`src/rtl/sd_spi_cmd_host.sv`:
```
// Host-side SPI-mode (mode 0) SD command engine: sends one 48-bit command frame,
// polls 0xFF filler bytes for the R1 response, then clocks one trailing Nrc byte.
module sd_spi_cmd_host #(
  parameter int CLK_DIV      = 2,
  parameter int RESP_TIMEOUT = 8
) (
  input  logic        clk,
  input  logic        rst_n,
  input  logic        start,
  input  logic [5:0]  cmd_index,
  input  logic [31:0] arg,
  input  logic [6:0]  crc,
  output logic        busy,
  output logic        done,
  output logic [7:0]  resp,
  output logic        timeout,
  output logic        cs_n,
  output logic        sclk,
  output logic        mosi,
  input  logic        miso
);

  localparam int DW = (CLK_DIV > 1) ? $clog2(CLK_DIV) : 1;
  localparam int BW = $clog2(RESP_TIMEOUT + 1);

  typedef enum logic [1:0] {IDLE, CMD, RESP, TAIL} state_e;

  state_e          state_q, state_d;
  logic [DW-1:0]   div_q, div_d;
  logic [5:0]      bit_q, bit_d;
  logic [BW-1:0]   byte_q, byte_d;
  logic [47:0]     tx_q, tx_d;
  logic [7:0]      rx_q, rx_d;
  logic [7:0]      resp_q, resp_d;
  logic            timeout_q, timeout_d;
  logic            miso_q;
  logic            cs_n_q, cs_n_d;
  logic            sclk_q, sclk_d;
  logic            mosi_q, mosi_d;
  logic            busy_q, busy_d;
  logic            done_q, done_d;

  logic tick, fall, smp, accept;

  // sclk_q doubles as the phase register: a divider wrap while high ends a bit.
  assign tick   = (state_q != IDLE) && (div_q == DW'(CLK_DIV - 1));
  assign fall   = tick && sclk_q;
  assign smp    = (state_q == RESP) && sclk_q && (div_q == '0);
  // The done cycle already shows IDLE, so a restart is held off until the cycle after.
  assign accept = (state_q == IDLE) && start && !done_q;

  // NOTE: sequential state uses non-blocking assignments so every flop samples
  // the pre-edge value of its neighbours regardless of statement order.
  always_ff @(posedge clk or negedge rst_n) begin
    if (!rst_n) begin
      state_q   <= IDLE;
      div_q     <= '0;
      bit_q     <= '0;
      byte_q    <= '0;
      tx_q      <= '1;
      rx_q      <= 8'hFF;
      resp_q    <= 8'hFF;
      timeout_q <= 1'b0;
      miso_q    <= 1'b1;
      cs_n_q    <= 1'b1;
      sclk_q    <= 1'b0;
      mosi_q    <= 1'b1;
      busy_q    <= 1'b0;
      done_q    <= 1'b0;
    end else begin
      state_q   <= state_d;
      div_q     <= div_d;
      bit_q     <= bit_d;
      byte_q    <= byte_d;
      tx_q      <= tx_d;
      rx_q      <= rx_d;
      resp_q    <= resp_d;
      timeout_q <= timeout_d;
      miso_q    <= miso;
      cs_n_q    <= cs_n_d;
      sclk_q    <= sclk_d;
      mosi_q    <= mosi_d;
      busy_q    <= busy_d;
      done_q    <= done_d;
    end
  end

  // NOTE: every signal assigned here gets a default first, so no path can
  // leave it unassigned and infer a latch.
  always_comb begin
    state_d   = state_q;
    div_d     = div_q;
    bit_d     = bit_q;
    byte_d    = byte_q;
    tx_d      = tx_q;
    rx_d      = rx_q;
    resp_d    = resp_q;
    timeout_d = timeout_q;

    if (state_q != IDLE) div_d = tick ? '0 : div_q + 1'b1;
    if (smp)             rx_d  = {rx_q[6:0], miso_q};
    if (fall) begin
      tx_d  = {tx_q[46:0], 1'b1};
      bit_d = bit_q + 6'd1;
    end

    unique case (state_q)
      IDLE: begin
        if (accept) begin
          state_d   = CMD;
          div_d     = '0;
          bit_d     = '0;
          byte_d    = '0;
          tx_d      = {2'b01, cmd_index, arg, crc, 1'b1};
          rx_d      = 8'hFF;
          resp_d    = 8'hFF;
          timeout_d = 1'b0;
        end
      end
      CMD: begin
        if (fall && bit_q == 6'd47) begin
          state_d = RESP;
          bit_d   = '0;
          byte_d  = BW'(1);
        end
      end
      RESP: begin
        // rx_d already holds the last sampled bit when CLK_DIV is 1.
        if (fall && bit_q == 6'd7) begin
          bit_d = '0;
          if (!rx_d[7]) begin
            resp_d  = rx_d;
            state_d = TAIL;
          end else if (byte_q == BW'(RESP_TIMEOUT)) begin
            timeout_d = 1'b1;
            state_d   = TAIL;
          end else begin
            byte_d = byte_q + 1'b1;
          end
        end
      end
      TAIL: begin
        if (fall && bit_q == 6'd7) begin
          state_d = IDLE;
          bit_d   = '0;
          byte_d  = '0;
        end
      end
      default: state_d = IDLE;
    endcase
  end

  always_comb begin
    cs_n_d = (state_d == IDLE);
    busy_d = (state_d != IDLE);
    done_d = (state_q == TAIL) && (state_d == IDLE);
    sclk_d = 1'b0;
    if (state_d != IDLE) sclk_d = tick ? ~sclk_q : sclk_q;
    mosi_d = (state_d == IDLE) ? 1'b1 : tx_d[47];
  end

  assign busy    = busy_q;
  assign done    = done_q;
  assign resp    = resp_q;
  assign timeout = timeout_q;
  assign cs_n    = cs_n_q;
  assign sclk    = sclk_q;
  assign mosi    = mosi_q;

endmodule

```
`config.mk`:
```
export PLATFORM = ihp-sg13g2
export DESIGN_NAME = sd_spi_cmd_host
export DESIGN_NICKNAME = d
export VERILOG_FILES = /design/src/rtl/sd_spi_cmd_host.sv
export SDC_FILE = /design/constraint.sdc
export NUM_CORES = 1
export LEC_CHECK = 0
export ABC_AREA = 0
export ABC_CLOCK_PERIOD_IN_PS = 2700
export BUFFER_PORTS_ARGS = -buffer_cell sg13g2_buf_2
export CORE_MARGIN = 20
export CORE_UTILIZATION = 40
export DETAILED_ROUTE_END_ITERATION = 16
export MAX_ROUTING_LAYER = Metal4
export PLACE_DENSITY = 0.58
export SKIP_LAST_GASP = 1
export SYNTH_ARGS = -nofsm -noshare
export SYNTH_HDL_FRONTEND = slang
export SYNTH_SLANG_ARGS = --single-unit
```
`constraint.sdc`:
```
create_clock -name clk -period 2.7 [get_ports clk]
set_clock_uncertainty 0.15 [all_clocks]
set_input_delay 0.27 -clock clk [delete_from_list [all_inputs] [get_ports clk]]
set_output_delay 0.27 -clock clk [all_outputs]
set_load 0.05 [all_outputs]
```
Yosys cells after proc, flatten, opt, wreduce, memory -nomap -nowiden
Index checks and enable logic that the tools add are counted.

Add/subtract/negate cells: 3. Equality and inequality tests: 15. Muxes and demuxes: 41. Bitwise gates (word level): 2. Reduce and logical (&&, ||, !) cells: 19.

Operators with widths (count): $mux W48 (3); $mux W8 (6); $mux W4 (6); $mux W6 (4); $pmux W6 S3 (1); $pmux W4 S4 (1); $pmux W8 S2 (1); $mux W2 (6); $mux W1 (11); $ne A2 B2 Y1 const B (5); $logic_and A1 B1 Y1 (9); $ne A2 B1 Y1 const B (4); $pmux W2 S4 (1); $add A6 B1 Y6 const B (1); $eq A6 B3 Y1 const B (1); $eq A6 B6 Y1 const B (1); $reduce_and A6 Y1 (1); $reduce_bool A2 Y1 (3); $reduce_and A5 Y1 (1); $add A4 B1 Y4 const B (1); $eq A2 B2 Y1 const B (2); $eq A4 B4 Y1 const B (1); $logic_not A2 Y1 (2); $reduce_and A4 Y1 (1); other kinds (6) (7).

Flip-flop bits (word level): 84. Input port bits: 49. Output and inout port bits: 14.

Depth between registers and ports, before layout
Gate-level depths: netlist (run 1).

Depth after elaboration: 9. Gate-level depth with buffers: 9.

Worst setup path after synthesis (run 1)
Ideal clock, no wire load.

Kind: register -> register. Start: register sclk_q, in the netlist sclk. End: register byte_q[0]. Library setup time: 119 ps. Arrival: 1193 ps. Slack: 1238 ps. Cell stages (with the launch flop): 6. Path buffers: 0. Cells stage by stage: dfrbpq_1 -> and2_1 -> nand4_1 -> a22oi_1 -> nand3_1 -> mux2_1.

Word-level cells in the longest chain between the ends: 5.

RTL lines: start: declaration (line 38) `logic sclk_q, sclk_d;`; start signal: assignment (line 81) `sclk_q <= sclk_d;`; $logic_and A1 B1 Y1 (2 in series) (line 48) `assign smp = (state_q == RESP) && sclk_q && (div_q == '0);`; $mux W8 (line 101) `if (smp) rx_d = {rx_q[6:0], miso_q};`; $ne A2 B1 Y1 (no source line); $reduce_and A6 Y1 (no source line) (*); end signal: assignment (line 74) `byte_q <= byte_d;`; end: declaration (line 31) `logic [BW-1:0] byte_q, byte_d;`.

Mark *: on every way between the ends. The rest lies on a longest branch, timed or not. A chain may end at the register's enable or synchronous reset.

Worst setup path in the final report (run 1)
Start: register state_q[1]. End: register tx_q[9].

Word-level cells in the longest chain between the ends: 6.

RTL lines: start: declaration (line 28) `state_e state_q, state_d;`; start signal: assignment (line 71) `state_q <= state_d;`; $reduce_bool A2 Y1 (line 46) `assign tick = (state_q != IDLE) && (div_q == DW'(CLK_DIV - 1));`; $logic_and A1 B1 Y1 (line 46); $logic_and A1 B1 Y1 (line 47) `assign fall = tick && sclk_q;`; $mux W48 (line 102) `if (fall) begin`; $mux W48 (line 109) `if (accept) begin`; $mux W48 (*) (line 107) `unique case (state_q)`; end signal: assignment (line 75) `tx_q <= tx_d;`; end: declaration (line 32) `logic [47:0] tx_q, tx_d;`.

Marked as above.

==> summary.md, run 1 <==
| Metric | Value |
|---|---|
| PnR worst setup slack | approximately 0.7 ns |
| Worst Hold Launch | arg[8] |
| Count of state elements after synthesis | between 80 and 90 |
| Via-to-Cell Ratio | 5.63 |
| Fmax | 503 MHz |
| # DRC | 0 |
| H-tree depth | 4 |
| Starting Density | 41.2% |
| Worst EP arrival | just over 2 ns |
| Sink Count | 84 |
| First-pass GRT wire length | 19500 µm |
| # diodes | 0 |
| Tap Count | 0 |
| Site Rows | 34 |
| Number of cells on the worst reg-to-reg path | 8 |
| Cell accounting for the most synthesized area | dfrbpq_1 |
| Launch point of the worst path | state_q[1]$_DFF_PN0_ |
| Insertion delay of the later-clocked pin in the worst-skew pair | 0.33 ns |
| Max-fanout violation count | 1 |
| RSZ-0062 raised after global routing | false |
| Synthesis Warnings | 1 |
| Peak VDD IR | 0.00582 V |
| Final Hold Viols | 0 |
| Fillers | 946 |
| Count of final setup violators | 0 |
| Fin crit period | about 2 ns |
| Slew margin rel. | 81.4% |
| CP Class | reg2reg |
| DRT iter0 DRCs | 94 |
| Hold WS | 0.00402 ns |
| RePlAce Congestion | 0.648 |
| Crit Path Max Fanout | 8 |
| Routed len/inst | 22.7 µm |
| Vias in the first global route | 3275 |
| Area Growth Syn to Fin | 26.0% |
| Initial antenna violation count | 0 |
| P_leak | 0.564 µW |
| Worst r2r src | state_q[1]$_DFF_PN0_ |
| 1st-pass router iterations | 4 |
| Final Max Tran Viols | 0 |
| Most frequent cells in the layout | 84 x dfrbpq_1, 70 x inv_1, 63 x buf_2 |
| Avg Cell Area, Syn | ~19 µm² |
| Full die area | between 20000 and 30000 µm² |
| Setup Total Neg Slack | 0 ns |
| Post-cts resize count | 0 |
| Leading cell type in the layout, fill and taps excluded | dfrbpq_1 |
| Worst slew pin tran | 0.467 ns |
| Worst R2R Setup Slack | 0.71 ns |
| RR Endpoint | tx_q[9]$_DFF_PN1_ |
| Cell count after placement | about 460 |
| Layout cell share with drive strength beyond 1 | 15.7% |
| P per Cell Area | 428 nW/µm² |
| CTS max path bufs | 2 |
| Fin cells | 529 |
| Post-place setup slack | 0.750 ns |
| WP data required | 2.77 ns |
| Worst Setup End Kind | flop |
| DIE WIDTH | 172 µm |
| CP startpoint kind | flop |
| Grt total ovfl | 0 |
| Drt total wl | between 10000 and 15000 µm |
| CTS tree | done |
| I/O pins | 63 |
| Worst Hold Path Cells | 4 |
| Die Ht | between 150 and 200 µm |
| Clock slew at reported path FFs | approximately 0.040 ns |
| Largest net degree at the start of global routing | 17 |
| Failing checks | fanout limit |
| Mapped Cells | 377 |
| Clk root buf | buf_4 |
| Num CTS Buffers | 17 |
| Register area share after synthesis | 58.8% |
| Hold path endpoint | tx_q[16]$_DFF_PN1_ |
| Area of the core | ~17000 µm² |
| Worst hold path type | in2reg |
| Run status | finished with violations |
| Synth Cell Area | ~7000 µm² |
| GR Util All Layers | under 10% |
| Final ANT Viol Nets | 0 |
| Nets | 568 |
| Fin crit share | 73.6% |
| Port Buf Inserts | 62 |
| Yosys top cell area share | 58.8% |
| MaxCap Viol Count | 0 |
| Vias | 2980 |
| Synth unique cells | 30 |
| Final HPWL DP | 8940 µm |
| Largest cells by area after synthesis | dfrbpq_1 59%, a221oi_1 8.1%, mux2_1 7.3% |
| Net count after synthesis | roughly 430 |
-- flip-flops by register name, indices dropped and copies added, names as in the netlist --
register,cells
bit_q,6
busy,1
byte_q,4
cs_n,1
div_q,1
done,1
miso_q,1
mosi,1
resp,8
rx_q,8
sclk,1
state_q,2
timeout,1
tx_q,48
-- critical path, stage by stage (launching register included) --
cell,delay (ns)
dfrbpq_1,0.20
buf_1,0.12
or2_1,0.17
nor3_1,0.39
nor2_1,0.27
buf_1,0.18
buf_1,0.17
a221oi_1,0.16
inv_1,0.05
-- where the power goes --
part / switching (µW) / internal, µW / total, µW
clock: 328 / 460 / 788
sequential: 140 / 2190 / 2330
combinational: 323 / 326 / 649
total: 791 / 2980 / 3770
-- cell type report --
| type | count | area (µm²) | area share, % |
|---|---|---|---|
| multi-input combinational | 215 | 2390 | 27.1 |
| clock buffer | 17 | 392 | 4.45 |
| inverter | 58 | 316 | 3.58 |
| timing repair buffer | 143 | 1540 | 17.5 |
| clock inverter | 12 | 65.3 | 0.741 |
| sequential | 84 | 4120 | 46.7 |
-- through the flow --
stage / util (%) / cell area (µm²) / total power [µW]
floorplan: - / 7000 / 2780
global placement: 45.1 / 7660 / 2950
detailed placement: 45.1 / 7660 / 2960
CTS: 51.7 / 8770 / 3790
global route: 52.0 / 8820 / 3940
finish: 52.0 / 8820 / 3770
-- cell families after synthesis --
| kind of cell | count (synthesis) | synth area share [%] |
|---|---|---|
| DFF | 84 | 58.8 |
| muxes | 28 | 7.26 |
| buffers and inverters | 78 | 7.08 |
| AOI/OAI and AO/OA | 69 | 12.2 |
| and+or+nand+nor | 112 | 13.4 |
| xor gates and xnor gates | 6 | 1.24 |
-- worst max-delay path by stage --
stage | cells after the start | slack, ns | endpoint
3_3_place_gp | 9 | 0.84 | tx_q[34]$_DFF_PN1_
4_1_cts | 8 | 0.74 | tx_q[24]$_DFF_PN1_
2_1_floorplan | 5 | 1.24 | byte_q[0]$_DFFE_PN0P_
5_1_grt | 8 | 0.55 | tx_q[10]$_DFF_PN1_
6_report | 8 | 0.71 | tx_q[9]$_DFF_PN1_
3_5_place_dp | 8 | 0.75 | tx_q[9]$_DFF_PN1_
-- Yosys cell counts (all sizes together) --
master	count
a221oi	39
nor4	1
nor3	2
nand2b	8
xor2	3
o21ai	17
a21oi	10
dfrbpq	84
a21o	2
a22oi	1
or2	1
nor2	51
nand3	5
mux2	28
and4	1
and2	18
nor2b	4
nand4	5
inv	58
xnor2	3
nand2	13
and3	2
buf	20
nand3b	1
-- routing by layer --
layer / GRT usage [%] / wire, µm / vias to the layer above
Metal3: 9.82 / 5650 / 14
Metal1: - / - / 1640
Metal2: 13.5 / 6310 / 1326
Metal5: - / 0 / -
Metal4: 0 / 42 / 0
-- what timing repair did --
action | CTS | global route
hold endpoints to repair | 40 | 3
hold buffers | 40 | 3
setup endpoints to repair | 0 | 0
setup buffers | 0 | 0
Note: power is estimated with default switching activity, not from simulation.
==> inputs of run 2 (changes only) <==
--- a/config.mk
+++ b/config.mk
@@ -6,13 +6,13 @@
 export NUM_CORES = 1
 export LEC_CHECK = 0
 export ABC_AREA = 0
-export ABC_CLOCK_PERIOD_IN_PS = 2700
+export ABC_CLOCK_PERIOD_IN_PS = 1800
 export BUFFER_PORTS_ARGS = -buffer_cell sg13g2_buf_2
 export CORE_MARGIN = 20
 export CORE_UTILIZATION = 40
 export DETAILED_ROUTE_END_ITERATION = 16
 export MAX_ROUTING_LAYER = Metal4
-export PLACE_DENSITY = 0.58
+export PLACE_DENSITY = 0.6
 export SKIP_LAST_GASP = 1
 export SYNTH_ARGS = -nofsm -noshare
 export SYNTH_HDL_FRONTEND = slang
==> constraint.sdc (replaced) <==
create_clock -name clk -period 1.8 [get_ports clk]
set_clock_uncertainty 0.15 [all_clocks]
set_input_delay 0.18 -clock clk [delete_from_list [all_inputs] [get_ports clk]]
set_output_delay 0.18 -clock clk [all_outputs]
set_load 0.05 [all_outputs]
==> run 2 against run 1 <==
- the flow still finishes with violations (fanout limit)
- maximum frequency grew 28%
- final area grew 1.1%
- total power grew 51%
- flip-flop and latch count is the same
- setup slack lost 0.47 ns
- clock power grew 51%
- wire length grew 2.0%
- global-route usage grew 0.14 points
- register-to-register slack lost 0.47 ns
- combinational power grew 54%
- highest routed layer unchanged
==> summary.md, run 2 (synthesis results as in run 1) <==
| Metric | Value |
|---|---|
| CP delay by family, top | simple AND/OR/NAND/NOR gates |
| Fin crit period | 1.56 ns (-0.432 ns) |
| Count of final setup violators | 0 (unchanged) |
| Worst Setup End Kind | flop |
| Largest register FFs | 48 (unchanged) |
| I/O pins | 63 (unchanged) |
| Insertion delay of the later-clocked pin in the worst-skew pair | 0.33 ns (about the same) |
| MaxCap Viol Count | 0 (unchanged) |
| Vias in the first global route | 3261 (-0.43%) |
| Final Max Tran Viols | 0 (unchanged) |
| Site Rows | 34 (unchanged) |
| Starting Density | 41.2% (unchanged) |
| Clk root buf | buf_4 |
| Slowest library cell on the worst path | nand3b_1 |
| Post-cts resize count | 0 (unchanged) |
| Die Ht | 172 µm (unchanged) |
| Crit path largest cell delay | 0.23 ns (-0.16 ns) |
| Fmax | 643 MHz (+28%) |
| Tap Count | 0 (unchanged) |
| CTS tree | done |
| Leading cell type in the layout, fill and taps excluded | dfrbpq_1 |
| Cell Chain, Critical Path | nor2_1 > nand3b_1 > buf_2 > buf_1 > buf_1 > nor2_1 > a221oi_1 > inv_1 |
| Peak VDD IR | 0.00405 V (-30%) |
| Worst EP arrival | 1.62 ns (-0.43 ns) |
| Grt total ovfl | 0 (unchanged) |
| P per Cell Area | 639 nW/µm² (+49%) |
| Setup Buffers After CTS | 0 (unchanged) |
| Slew margin rel. | 89.7% (+8.4 points) |
| CTS max path bufs | 2 (unchanged) |
| Drt total wl | 12200 µm (+2.0%) |
| Area of the core | 17000 µm² (unchanged) |
| Fin cells | 537 (+1.5%) |
| RSZ-0062 raised after global routing | false |
| Via-to-Cell Ratio | 5.66 (+0.49%) |
| Failing checks | fanout limit |
| Routed len/inst | 22.8 µm (+0.51%) |
| Final Hold Viols | 0 (unchanged) |
| Sink Count | 84 (unchanged) |
| Largest net degree at the start of global routing | 17 (unchanged) |
| # diodes | 0 (unchanged) |
| Most frequent cells in the layout | 84 x dfrbpq_1, 70 x inv_1, 64 x buf_2 |
| First-pass GRT wire length | 19500 µm (about the same) |
| Full die area | 29700 µm² (unchanged) |
| Crit Path Max Fanout | 8 (unchanged) |
| GR Util All Layers | 8.09% (+0.14 points) |
| Fin crit share | 86.4% (+13 points) |
| Clock slew at reported path FFs | 0.04 ns (about the same) |
| Setup Total Neg Slack | 0 ns (unchanged) |
| Final HPWL DP | 9180 µm (+2.8%) |
| Cell count after placement | 462 (+1.1%) |
| WP data required | 1.87 ns (-0.90 ns) |
| Final ANT Viol Nets | 0 (unchanged) |
| Run status | finished with violations |
| 1st-pass router iterations | 4 (unchanged) |
| DIE WIDTH | 172 µm (unchanged) |
| Layout cell share with drive strength beyond 1 | 15.8% (+0.14 points) |
| RePlAce Congestion | 0.657 (+1.4%) |
| Buf+Inv Stages, Crit Path | 4 (unchanged) |
| CP startpoint kind | flop |
| Area Growth Syn to Fin | 27.4% |
| Num CTS Buffers | 17 (unchanged) |
| Max-fanout violation count | 1 (unchanged) |
| Worst hold path type | in2async |
| Hold WS | 0.0586 ns (+0.0546 ns) |
| Port Buf Inserts | 62 (unchanged) |
| Biggest register | tx_q |
| Initial antenna violation count | 0 (unchanged) |
| P_leak | 0.563 µW (-0.34%) |
| Nets | 576 (+1.4%) |
| H-tree depth | 4 (unchanged) |
| # DRC | 0 (unchanged) |
| Vias | 3040 (+2.0%) |
| DRT iter0 DRCs | 120 (+28%) |
| Worst slew pin tran | 0.258 ns (-0.209 ns) |
| CP Class | reg2reg |
## run 2: cell types whose count changed in the layout (fill, tap and decap cells not counted), sizes merged
cell         delta
buf             +5
dlygate4sd3     +3
## run 2: layout make-up
class	instances	area (µm²)
clock buffer	17	392
inverter	58	316
fill	936	8050
multi-input combinational	215	2390
sequential	84	4120
timing repair buffer	151	1640
clock inverter	12	65.3
## run 2: through the flow
step                      cell area, µm²  power [µW]  utilization (%)  setup slack [ns]
after global placement              7700        4450             45.4             0.315
final                               8910        5700             52.5             0.244
after CTS                           8910        5740             52.5             0.260
after global routing                8910        5950             52.5            0.0909
after detailed placement            7700        4480             45.4             0.279
after floorplan                     7000        4170                -             0.338
## run 2: per-layer routing
| metal | wire length, µm | vias up | global-route usage (%) |
|---|---|---|---|
| Metal4 | 157 | 0 | 0 |
| Metal2 | 6550 | 1359 | 14.3 |
| Metal5 | 0 | - | - |
| Metal3 | 5540 | 26 | 9.56 |
| Metal1 | - | 1655 | - |
## run 2: repair_timing
| action | 4_1_cts | 5_1_grt |
|---|---|---|
| hold endpoints to repair | 46 | 0 |
| setup endpoints to repair | 0 | 0 |
| hold buffers | 46 | 0 |
## run 2: path summary, 6_finish.rpt
kind	from	endpoint	slack, ns	cells after the start
setup / recovery	state_q[1]$_DFF_PN0_	tx_q[30]$_DFF_PN1_	0.24	8
hold / removal	rst_n	tx_q[33]$_DFF_PN1_	0.06	2
setup reg to reg	state_q[1]$_DFF_PN0_	tx_q[30]$_DFF_PN1_	0.24	8
hold reg to reg	tx_q[0]$_DFF_PN1_	tx_q[0]$_DFF_PN1_	0.12	1
max in group asynchronous	rst_n	tx_q[19]$_DFF_PN1_	1.07	3
min in group clk	start	rx_q[7]$_DFF_PN1_	0.06	5
## run 2: power by group
part / internal, µW / switching, µW
logic: 511 / 493
registers: 3290 / 214
clock network: 690 / 497
==> inputs of run 3 (changes only) <==
--- a/config.mk
+++ b/config.mk
@@ -11,6 +11,7 @@
 export CORE_MARGIN = 20
 export CORE_UTILIZATION = 40
 export DETAILED_ROUTE_END_ITERATION = 16
+export HOLD_SLACK_MARGIN = 0.08
 export MAX_ROUTING_LAYER = Metal4
 export PLACE_DENSITY = 0.6
 export SKIP_LAST_GASP = 1
==> run 3 against run 2 <==
- the flow still finishes with violations (fanout limit)
- core utilization increased by 0.19 points
- non-clock buffer count grew 2
- wire length is essentially flat
- final area increased by 0.37%
- register-to-register slack about the same
- die area is the same
- sequential power hardly changed
- setup slack got worse by 0.0053 ns
- critical endpoint unchanged
- highest routed layer unchanged
==> summary.md, run 3 (synthesis results as in run 1) <==
| Metric | Value |
|---|---|
| Via-to-Cell Ratio | 5.67 (+0.22%) |
| Fmax | 641 MHz (-0.34%) |
| Max-fanout violation count | 1 (unchanged) |
| Launch point of the worst path | state_q[1]$_DFF_PN0_ |
| Worst Hold Path Cells | 1 |
| Final Max Tran Viols | 0 (unchanged) |
| Metal4 WL | 178 µm (+13%) |
| CP delay by family, top | simple AND/OR/NAND/NOR gates |
| Layout cell share with drive strength beyond 1 | 15.8% (-0.059 points) |
| Die Ht | 172 µm (unchanged) |
| Vias in the first global route | 3263 (+0.061%) |
| Tap Count | 0 (unchanged) |
| DR WL Metal3 | 5560 µm (+0.25%) |
| Biggest register | tx_q |
| Insertion delay of the later-clocked pin in the worst-skew pair | 0.33 ns (about the same) |
| CP Class | reg2reg |
| RR Endpoint | tx_q[30]$_DFF_PN1_ |
| Setup Total Neg Slack | 0 ns (unchanged) |
| Leading cell type in the layout, fill and taps excluded | dfrbpq_1 |
| Clock slew at reported path FFs | 0.04 ns (about the same) |
| Post-place setup slack | 0.279 ns (unchanged) |
| Grt total ovfl | 0 (unchanged) |
| Nets | 578 (+0.35%) |
| Slowest library cell on the worst path | nand3b_1 |
| Run status | finished with violations |
| Crit path largest cell delay | 0.23 ns (about the same) |
| # diodes | 0 (unchanged) |
| RSZ-0062 raised after global routing | false |
| RePlAce Congestion | 0.657 (unchanged) |
| CTS max path bufs | 2 (unchanged) |
| Final ANT Viol Nets | 0 (unchanged) |
| Clk root buf | buf_4 |
| Port Buf Inserts | 62 (unchanged) |
| Worst Hold Launch | tx_q[0]$_DFF_PN1_ |
| Fin cells | 539 (+0.37%) |
| Cell count after placement | 462 (unchanged) |
| Count of final setup violators | 0 (unchanged) |
| Metal2 WL | 6520 µm (-0.40%) |
| Area Growth Syn to Fin | 27.8% |
| P per Cell Area | 638 nW/µm² (-0.28%) |
| Fin crit share | 86.7% (+0.29 points) |
| Cell Chain, Critical Path | nor2_1 > nand3b_1 > buf_2 > buf_1 > buf_1 > nor2_1 > a221oi_1 > inv_1 |
| Worst r2r src | state_q[1]$_DFF_PN0_ |
| Slew margin rel. | 89.7% (about the same) |
| Starting Density | 41.2% (unchanged) |
| Initial antenna violation count | 0 (unchanged) |
| P_leak | 0.561 µW (-0.35%) |
| Crit Path Max Fanout | 8 (unchanged) |
| Worst hold path type | reg2reg |
| Drt total wl | 12300 µm (about the same) |
| Post-cts resize count | 0 (unchanged) |
| CP startpoint kind | flop |
| 1st-pass router iterations | 4 (unchanged) |
| Routed len/inst | 22.7 µm (-0.30%) |
| Worst slew pin tran | 0.258 ns (+0.000465 ns) |
| Final HPWL DP | 9180 µm (unchanged) |
| Worst Setup End Kind | flop |
| MaxCap Viol Count | 0 (unchanged) |
| Full die area | 29700 µm² (unchanged) |
| Site Rows | 34 (unchanged) |
| Power Total | 5700 µW (about the same) |
| Hold WS | 0.122 ns (+0.0635 ns) |
| DRT iter0 DRCs | 136 (+13%) |
| Final Hold Viols | 0 (unchanged) |
| Buf+Inv Stages, Crit Path | 4 (unchanged) |
| CTS tree | done |
| DIE WIDTH | 172 µm (unchanged) |
| Hold path endpoint | tx_q[0]$_DFF_PN1_ |
| Number of cells on the worst reg-to-reg path | 8 (unchanged) |
| Most frequent cells in the layout | 84 x dfrbpq_1, 70 x inv_1, 64 x buf_2 |
| H-tree depth | 4 (unchanged) |
| Vias | 3058 (+0.59%) |
| I/O pins | 63 (unchanged) |
| Area of the core | 17000 µm² (unchanged) |
| First-pass GRT wire length | 19600 µm (about the same) |
| Peak VDD IR | 0.00404 V (-0.20%) |
| Worst EP arrival | 1.63 ns (about the same) |
| Stages on worst setup path | 8 (unchanged) |
| Num CTS Buffers | 17 (unchanged) |
| Largest net degree at the start of global routing | 17 (unchanged) |
| Largest register FFs | 48 (unchanged) |
| WP data required | 1.86 ns (about the same) |
| Worst R2R Setup Slack | 0.24 ns (about the same) |
| Failing checks | fanout limit |
| Sink Count | 84 (unchanged) |
| PnR worst setup slack | 0.239 ns (-0.00528 ns) |
| GR Util All Layers | 8.09% (unchanged) |
| # DRC | 0 (unchanged) |
| Fin crit period | 1.56 ns (+0.00528 ns) |
==> run 3: cell count changes in the layout (fill, tap and decap cells not counted) <==
| cell | delta |
|---|---|
| dlygate4sd3_1 | +2 |
==> run 3: final cells by class <==
cell class	instances	area (µm²)
Sequential cell	84	4120
Timing Repair Buffer	153	1670
Multi-Input combinational cell	215	2390
Fill cell	937	8020
Inverter	58	316
Clock inverter	12	65.3
Clock buffer	17	392
==> run 3: worst max-delay path by stage <==
| stage | end | slack [ns] |
|---|---|---|
| floorplan | byte_q[0]$_DFFE_PN0P_ | 0.34 |
| global placement | tx_q[16]$_DFF_PN1_ | 0.32 |
| detailed placement | tx_q[17]$_DFF_PN1_ | 0.28 |
| CTS | tx_q[17]$_DFF_PN1_ | 0.26 |
| global route | tx_q[30]$_DFF_PN1_ | 0.09 |
| finish | tx_q[30]$_DFF_PN1_ | 0.24 |
==> run 3: per-layer routing <==
metal | GRT usage (%) | part of all wire, % | vias to the layer above
Metal2 | 14.3 | 53 | 1374
Metal5 | - | 0 | -
Metal3 | 9.56 | 45 | 25
Metal4 | 0 | 1.5 | 0
Metal1 | - | - | 1659
==> run 3: repair_timing <==
| action | CTS | global route |
|---|---|---|
| hold endpoints to repair | 55 | 0 |
| setup buffers | 0 | 0 |
| hold buffers | 48 | 0 |
| endpoints found under the setup margin | 0 | 0 |
==> run 3: per-stage QoR <==
step	util (%)	area, µm²
6_report	52.7	8940
5_1_grt	52.7	8940
4_1_cts	52.7	8940
3_5_place_dp	45.4	7700
3_3_place_gp	45.4	7700
2_1_floorplan	-	7000
==> run 3: where the power goes <==
group / total, µW / switching (µW) / internal (µW)
logic: 1010 / 493 / 513
clock network: 1190 / 497 / 690
registers: 3510 / 217 / 3290
total: 5700 / 1210 / 4490
